$ cat src/rtl/hb_io_pkg.sv
// Shared constants for the HB I/O port block: I/O space nibble and register offsets.
package hb_io_pkg;

  localparam logic [3:0] IO_SPACE   = 4'hF;
  localparam logic [3:0] OFS_OUT0   = 4'd0;
  localparam logic [3:0] OFS_IN0    = 4'd4;
  localparam logic [3:0] OFS_STATUS = 4'd8;
  localparam logic [3:0] OFS_ERROR  = 4'd9;

  // True when ofs addresses channel idx of a bank starting at base.
  function automatic logic ofs_hit(input logic [3:0] ofs, input logic [3:0] base, input int idx);
    return ofs == (base + 4'(idx));
  endfunction

endpackage

$ cat src/rtl/hb_io_in_chan.sv
// One input channel: holding register with full flag and sticky overrun flag.
module hb_io_in_chan #(
  parameter int DATA_W = 8
) (
  input  logic              clk,
  input  logic              rst_b,
  input  logic              strobe,
  input  logic [DATA_W-1:0] din,
  input  logic              rd,
  input  logic              err_clr,
  output logic [DATA_W-1:0] dout,
  output logic              full,
  output logic              overrun
);

  always_ff @(posedge clk or negedge rst_b) begin
    if (!rst_b) begin
      dout    <= '0;
      full    <= 1'b0;
      overrun <= 1'b0;
    end else begin
      // A strobe coinciding with a read refills the register, so full stays set.
      if (strobe) begin
        dout <= din;
        full <= 1'b1;
      end else if (rd) begin
        full <= 1'b0;
      end
      // A new overrun wins over clear-on-read in the same cycle.
      if (strobe && full && !rd)
        overrun <= 1'b1;
      else if (err_clr)
        overrun <= 1'b0;
    end
  end

endmodule

$ cat src/rtl/hb_io_ports.sv
// Memory-mapped I/O port block: output channels with valid/ack handshake,
// input channels with holding registers, STATUS/ERROR registers and irq.
module hb_io_ports
  import hb_io_pkg::*;
#(
  parameter int DATA_W = 8,
  parameter int N_OUT  = 2,
  parameter int N_IN   = 1,
  parameter int ADDR_W = 12
) (
  input  logic                    clk,
  input  logic                    rst_b,
  input  logic                    en,
  input  logic [ADDR_W-1:0]       io_address,
  input  logic                    csram_b,
  input  logic                    weram_b,
  input  logic [DATA_W-1:0]       wdata,
  output logic [DATA_W-1:0]       rdata,
  output logic                    rdata_oe_b,
  output logic [N_OUT*DATA_W-1:0] out_data,
  output logic [N_OUT-1:0]        out_valid,
  input  logic [N_OUT-1:0]        out_ack,
  input  logic [N_IN*DATA_W-1:0]  in_data,
  input  logic [N_IN-1:0]         in_strobe,
  output logic                    irq
);

  logic       sel;
  logic       rd;
  logic       wr;
  logic       err_clr;
  logic [3:0] ofs;

  assign sel     = en & ~csram_b & (io_address[ADDR_W-1 -: 4] == IO_SPACE);
  assign ofs     = io_address[3:0];
  assign rd      = sel & weram_b;
  assign wr      = sel & ~weram_b;
  assign err_clr = rd & (ofs == OFS_ERROR);

  if (ADDR_W > 8) begin : g_unused
    logic unused_addr_bits;
    assign unused_addr_bits = ^io_address[ADDR_W-5:4];
  end

  logic [DATA_W-1:0] out_reg [N_OUT];
  logic [N_OUT-1:0]  out_valid_q;
  logic [N_OUT-1:0]  out_ovf;

  always_ff @(posedge clk or negedge rst_b) begin
    if (!rst_b) begin
      for (int k = 0; k < N_OUT; k++) out_reg[k] <= '0;
      out_valid_q <= '0;
      out_ovf     <= '0;
    end else begin
      for (int k = 0; k < N_OUT; k++) begin
        if (wr && ofs_hit(ofs, OFS_OUT0, k)) begin
          // An ack in the same cycle frees the slot before the new word lands.
          if (!out_valid_q[k] || out_ack[k]) begin
            out_reg[k]     <= wdata;
            out_valid_q[k] <= 1'b1;
          end else begin
            out_ovf[k] <= 1'b1;
          end
        end else begin
          if (out_ack[k]) out_valid_q[k] <= 1'b0;
          if (err_clr)    out_ovf[k]     <= 1'b0;
        end
      end
    end
  end

  for (genvar k = 0; k < N_OUT; k++) begin : g_out
    assign out_data[k*DATA_W +: DATA_W] = out_reg[k];
  end
  assign out_valid = out_valid_q;

  logic [DATA_W-1:0] in_reg [N_IN];
  logic [N_IN-1:0]   in_full;
  logic [N_IN-1:0]   in_ovr;

  for (genvar j = 0; j < N_IN; j++) begin : g_in
    hb_io_in_chan #(.DATA_W(DATA_W)) u_chan (
      .clk     (clk),
      .rst_b   (rst_b),
      .strobe  (in_strobe[j]),
      .din     (in_data[j*DATA_W +: DATA_W]),
      .rd      (rd & ofs_hit(ofs, OFS_IN0, j)),
      .err_clr (err_clr),
      .dout    (in_reg[j]),
      .full    (in_full[j]),
      .overrun (in_ovr[j])
    );
  end

  logic [3:0]        valid4, full4, ovf4, ovr4;
  logic [DATA_W-1:0] rd_word;

  always_comb begin
    valid4 = '0;
    full4  = '0;
    ovf4   = '0;
    ovr4   = '0;
    valid4[N_OUT-1:0] = out_valid_q;
    ovf4[N_OUT-1:0]   = out_ovf;
    full4[N_IN-1:0]   = in_full;
    ovr4[N_IN-1:0]    = in_ovr;
    rd_word = '0;
    for (int k = 0; k < N_OUT; k++)
      if (ofs_hit(ofs, OFS_OUT0, k)) rd_word = out_reg[k];
    for (int j = 0; j < N_IN; j++)
      if (ofs_hit(ofs, OFS_IN0, j)) rd_word = in_reg[j];
    if (ofs == OFS_STATUS) rd_word = DATA_W'({full4, valid4});
    if (ofs == OFS_ERROR)  rd_word = DATA_W'({ovr4, ovf4});
  end

  assign rdata      = rd ? rd_word : '0;
  assign rdata_oe_b = ~rd;
  assign irq        = (|in_full) | (|out_ovf) | (|in_ovr);

endmodule

$ cat config.mk
export PLATFORM = asap7
export DESIGN_NAME = hb_io_ports
export DESIGN_NICKNAME = d
export VERILOG_FILES = /design/src/rtl/hb_io_pkg.sv /design/src/rtl/hb_io_in_chan.sv /design/src/rtl/hb_io_ports.sv
export SDC_FILE = /design/constraint.sdc
export NUM_CORES = 1
export LEC_CHECK = 0
export BUFFER_PORTS_ARGS = -buffer_cell BUFx4_ASAP7_75t_R
export CAP_MARGIN = 10
export CORE_MARGIN = 1
export CORE_UTILIZATION = 47
export CORNER = BC
export CTS_CLUSTER_SIZE = 20
export DETAILED_ROUTE_END_ITERATION = 10
export PLACE_DENSITY_LB_ADDON = 0.05
export SLEW_MARGIN = 25
export SYNTH_ARGS = -nofsm -noshare
export SYNTH_HDL_FRONTEND = slang
export SYNTH_HIERARCHICAL = 1
export SYNTH_MINIMUM_KEEP_SIZE = 0
export SYNTH_SLANG_ARGS = --single-unit
$ cat constraint.sdc
# times in ps, capacitances in fF
create_clock -name clk -period 167 [get_ports clk]
set_input_delay 33.4 -clock clk [delete_from_list [all_inputs] [get_ports clk]]
set_output_delay 33.4 -clock clk [all_outputs]
set_load 2 [all_outputs]
==> results.md, run 1 <==
* Worst hold path class: in -> reg
* Fin crit share at 1.20
* Slew of the pin with the lowest slew margin at 59.6 ps
* Peak VDD IR at 3.42 mV
* Initial Util at 0.488
* Sequential area share after synthesis at 0.429
* Highest clock rate at 5.00 GHz
* Largest net degree at the start of global routing at 31
* Die Span X at 9.51 um
* Nets at 350
* Clock sinks at 30
* Vias at 2252
* Root Driver: BUFx2
* Clock transition at path regs at 23 ps
* CP endpoint kind: output pin
* Worst Slack Setup Final at -33.2 ps
* Leakage power at 0.0235 uW
* Maximum level of the CTS H-tree at 2
* Post-synthesis register bit count at 30
* Via density at 6.10
* I/O Buffers at 59
* Clk buf depth at 2
* Syn avg cell area at 0.130 um^2
* Cell Pwr Density at 12500 nW/um^2
* Area delta synth->final at 43.6%
* Syn Std Cell Area at 26.5 um^2
* Crit path arrival time at 167 ps
* Finished Core Util at 0.700
* Routed len/inst at 1.68 um
* Nature of the critical path startpoint: flip-flop
* Num CTS Buffers at 5
* Failing checks: setup timing
* DR DRC count at 0
* Max cap viols at 0
* Total Wirelength at 619 um
* Hold Fails Final Rpt at 0
* First-pass DRT Iterations at 2
* Critical path cell sequence: NAND2x1 -> OA211x2 -> AO21x1 -> OA21x2 -> BUFx6f
* Skew final at 2.39 ps
* I/O pins at 64
* Final setup violation count at 9
* CTS tree: done
* Synth cell types at 27
* Max-slew violations at 0
* Slew HR at 0.814
* CP max FO at 2
* Detailed Route Iter0 Violations at 77
* Die Y at 9.51 um
* Post-DRT Antenna Nets at 0
* Share of cells above drive strength 1 at 0.438
* GRT Util Overall at 0.0873
* Critical path class: reg -> out
* # diodes at 0
* Critical Path RT at 134 ps
* Post-Place Cells at 353
* CP peak stage delay at 47 ps
* Placeable Area at 54.3 um^2
* Yosys Warn Count at 33
* Final Instance Count excl. Fillers at 369
* Row count at 27
* Status: complete, but fails checks
* Vias in the first global route at 2189
* Syn Inst Count at 204
* DP HPWL at 465 um
* Hold Startpoint: weram_b
* Worst slack, placed at -27.8 ps
* Final Critical Period at 200 ps
* Unrepaired setup endpoints after global routing: yes
* Die area at 90.4 um^2
* Global route overflow at 0
* First-pass GRT wire length at 967 um
* Critical R2R Launch: out_valid[0]
* Critical Path Source: out_data[8]
* Clock latency on the worst-skew pair at 37 ps
* Max stage delay cell, worst path: DFFASRHQNx1
* RD Place Congestion at 0.532
-- layer usage --
metal | vias up | wire length (um) | track usage
M1 | 874 | - | -
M2 | 1186 | 217 | 0.180
M3 | 153 | 291 | 0.172
M4 | 39 | 68 | 0.0322
M5 | 0 | 42 | 0.0461
M6 | 0 | 0 | 0
M7 | - | 0 | 0
-- cell usage in the layout, fill, tap and decap left out, drive strengths merged --
cell type,instances
OR2,2
NAND2,6
AOI21,1
AND4,15
OA21,14
DFFASRHQN,30
AO22,1
OA22,1
NOR3,1
AND2,6
NAND3,2
OR3,10
NOR2,14
TIEHI,30
INV,42
OR4,3
AOI22,1
AO21,27
BUF,90
OA211,8
AND3,11
-- metrics by stage --
stage | area, um^2 | power [uW] | hold slack (ps) | TNS (ps)
floorplan | 27.9 | 254 | 16.5 | 0
global placement | 36.0 | 300 | 40.5 | -408
detailed placement | 36.0 | 301 | 40.9 | -430
CTS | 37.9 | 478 | 2.70 | -249
global route | 38.1 | 492 | 8.42 | -297
finish | 38.1 | 477 | 9.73 | -249
-- worst paths after layout --
kind / cells after the start / slack (ps) / to
worst max-delay path: 5 / -33 / rdata[0]
worst min-delay path: 2 / 10 / out_ovf[0]
worst max register to register: 6 / 8 / out_data[0]
worst min register to register: 1 / 41 / out_ovf[0]
max in group asynchronous: 2 / 137 / out_data[4]
min in group asynchronous: 2 / 12 / out_data[9]
-- power breakdown --
part	switching [uW]	leakage (uW)	internal, uW
Combinational	53.4	0.0198	58.9
Sequential	6.32	0.00319	182
Clock	103	0.000468	73.5
Total	163	0.0235	315
-- critical path, delay by kind of cell, from the launching register on --
kind	cells	cell delay, ps
buffers and inverters	1	12
flip-flops	1	47
AO/OA/AOI/OAI	3	61
AND/OR/NAND/NOR	1	7
-- flip-flops by register name, indices dropped and copies added, names as in the netlist --
name                 count
g_in.u_chan/dout         8
out_ovf                  2
out_valid                2
g_in.u_chan/overrun      1
out_data                16
g_in.u_chan/full         1
-- layout make-up --
type,count,area [um^2]
fillers,315,16.3
well taps,54,1.57
repair buffers,84,9.01
tie cells,30,1.31
clock inverters,2,0.146
clock buffers,6,0.539
inverters,40,1.78
multi-input cells,123,12.3
flip-flops and latches,30,11.4
-- cells in the mapped netlist --
cell / n / share of area
AND2x2: 5 / 0.017
AND3x1: 11 / 0.036
AND4x1: 15 / 0.058
AO21x1: 19 / 0.063
AO21x2: 8 / 0.031
AO22x2: 1 / 0.0055
AOI21x1: 1 / 0.0044
AOI22x1: 1 / 0.0055
BUFx12f: 2 / 0.020
BUFx2: 3 / 0.0083
BUFx3: 2 / 0.0066
BUFx4f: 1 / 0.0044
BUFx6f: 2 / 0.011
DFFASRHQNx1: 30 / 0.43
INVx1: 40 / 0.066
NAND2x1: 6 / 0.020
NAND3x1: 2 / 0.012
NOR2x1: 13 / 0.043
NOR2x2: 1 / 0.0055
NOR3x1: 1 / 0.0061
OA211x2: 8 / 0.035
OA21x2: 14 / 0.054
OA22x2: 1 / 0.0055
OR2x2: 2 / 0.0066
OR3x1: 10 / 0.033
OR4x1: 3 / 0.012
TIEHIx1: 2 / 0.0033
-- logic make-up after synthesis --
family,count (synthesis),share of synthesized area
DFF,30,0.429
other,2,0.00330
AOI/OAI and AO/OA,53,0.204
buffers and inverters,50,0.116
and+or+nand+nor,69,0.248
-- what timing repair did --
action                                 4_1_cts  5_1_grt
gates resized for setup                     28        0
gates cloned                                 1        0
hold buffers                                 0        1
endpoints found under the hold margin        0        2
pin swaps                                   21       12
setup buffers                                5        1
setup endpoints to repair                   10       10
Note: power is estimated with default switching activity, not from simulation.
==> inputs of run 2 (changes only) <==
--- a/config.mk
+++ b/config.mk
@@ -8,7 +8,7 @@
 export BUFFER_PORTS_ARGS = -buffer_cell BUFx4_ASAP7_75t_R
 export CAP_MARGIN = 10
 export CORE_MARGIN = 1
-export CORE_UTILIZATION = 47
+export CORE_UTILIZATION = 35
 export CORNER = BC
 export CTS_CLUSTER_SIZE = 20
 export DETAILED_ROUTE_END_ITERATION = 10
==> results.md, run 2 (synthesis results as in run 1) <==
* Sequential group share of total power at 0.398
* Final Critical Period at 199 ps
* Clk buf depth at 2
* Area of the multi-input gates at 12.3 um^2
* Root Driver: BUFx2
* Detailed Route Iter0 Violations at 64
* Clock sinks at 30
* Num CTS Buffers at 5
* Vias in the first global route at 2182
* Slew HR at 0.817
* GRT Util Overall at 0.0728
* M2 usage at 0.165
* Unrepaired setup endpoints after global routing: yes
* Area delta synth->final at 45.7%
* Max cap viols at 0
* Skew final at 3.02 ps
* Clock latency on the worst-skew pair at 38 ps
* Worst hold path class: in -> async
* Cell Pwr Density at 12300 nW/um^2
* Row count at 31
* Fill cells at 435
* Switching share of power at 0.338
* Overall Power at 474 uW
* Cts hold-fix bufs at 0
* CP endpoint kind: output pin
* Net switching power at 160 uW
* Worst Slack Setup Final at -31.8 ps
* Die Span X at 10.7 um
* Setup_tns at -246 ps
* Die Y at 10.7 um
* Worst reg2reg path depth at 6
* M3 Use GR at 0.130
* DR DRC count at 0
* Critical path class: reg -> out
* CP max FO at 2
* Routed len/inst at 1.68 um
* Peak VDD IR at 4.05 mV
* Post-Place Cells at 366
* Critical Path RT at 134 ps
* Register area at 11.4 um^2
* Share of cells above drive strength 1 at 0.450
* GRT busiest layer: M2
* Status: complete, but fails checks
* Max-slew violations at 0
* Slew of the pin with the lowest slew margin at 58.4 ps
* RD Place Congestion at 0.518
* I/O Buffers at 59
* Die area at 115 um^2
* First-pass DRT Iterations at 3
* Fin crit share at 1.19
* Via density at 5.87
* Commonest non-fill, non-tap cell in the layout: BUFx4
* Placeable Area at 72.3 um^2
* DP HPWL at 495 um
* Crit path arrival time at 165 ps
* Total Wirelength at 643 um
* Final setup violation count at 9
* Global route overflow at 0
* I/O pins at 64
* Largest net degree at the start of global routing at 31
* CTS tree: done
* Nets at 355
* Clk network pwr share at 0.369
* Final Instance Count excl. Fillers at 382
* Commonest cells after routing, fill and taps aside: BUFx4, INVx1, DFFASRHQNx1, TIEHIx1, BUFx3
* Clock transition at path regs at 25 ps
* Leakage power at 0.0241 uW
* GR Util M4 at 0.0339
* Maximum level of the CTS H-tree at 2
* Vias at 2244
* Hold Fails Final Rpt at 0
* Logic pwr share at 0.233
* Post-DRT Antenna Nets at 0
* Nature of the critical path startpoint: flip-flop
* # diodes at 0
* Internal Power at 314 uW
* Largest register FFs at 16
* Failing checks: setup timing
* First-pass GRT wire length at 1.02 mm
* Initial Util at 0.367
* Highest clock rate at 5.03 GHz
[run 2: cell count changes in the layout (fill, tap and decap cells not counted)]
cell	change
BUFx4f	-1
BUFx2	-1
BUFx6f	-2
BUFx4	+1
INVx1	-2
INVx2	+2
BUFx3	+8
AND4x2	-1
AND4x1	+1
[run 2: layout make-up]
class,count,share of cell area
Multi-Input combinational cell,123,0.319
Sequential cell,30,0.294
Timing Repair Buffer,89,0.242
Inverter,40,0.0468
Tap cell,62,0.0468
Tie cell,30,0.0340
Clock buffer,6,0.0140
Clock inverter,2,0.00378
[run 2: worst paths after layout]
| kind | from | to | slack [ps] |
|---|---|---|---|
| max | out_data[12] | rdata[4] | -32 |
| min | rst_b | out_data[10] | 1 |
| max reg2reg | out_valid[0] | out_data[0] | 5 |
| min reg2reg | out_ovf[0] | out_ovf[0] | 41 |
| max in group asynchronous | rst_b | g_in[0].u_chan/dout[3] | 147 |
| min in group clk | weram_b | out_ovf[0] | 10 |
[run 2: critical path, stage by stage (launching register included)]
cell         delay [ps]
DFFASRHQNx1          48
NAND2x1               7
OA211x2              26
AO21x1               16
OA21x2               18
BUFx6f               12
[run 2: power by group through the flow]
stage                     Clock (uW)  Combinational [uW]  Sequential (uW)
after CTS                        179                 110              189
after global routing             187                 116              189
after floorplan                    0                60.3              194
after global placement             0                 108              194
final                            175                 111              189
after detailed placement           0                 108              195
[run 2: repair_timing]
item                                    in CTS  in global routing
endpoints found under the setup margin      10                 12
pin swaps                                   14                  8
gates resized for setup                     21                  7
setup buffers                                5                  2
gates cloned                                 1                  0
[run 2: routing by layer]
layer  up-vias  wire length (um)
M6           0                 0
M7           -                 0
M5           0                34
M1         884                 -
M2        1178               258
M4          35                69
M3         147               279
[run 2: metrics by stage]
stage	hold slack, ps	util	setup slack, ps	instance area (um^2)
after floorplan	16.5	-	0.642	27.9
after global placement	40.7	0.506	-27.2	36.6
after detailed placement	41.1	0.506	-27.1	36.6
after CTS	2.32	0.530	-34.1	38.3
after global routing	0.290	0.534	-39.2	38.6
final	1.47	0.534	-31.8	38.6
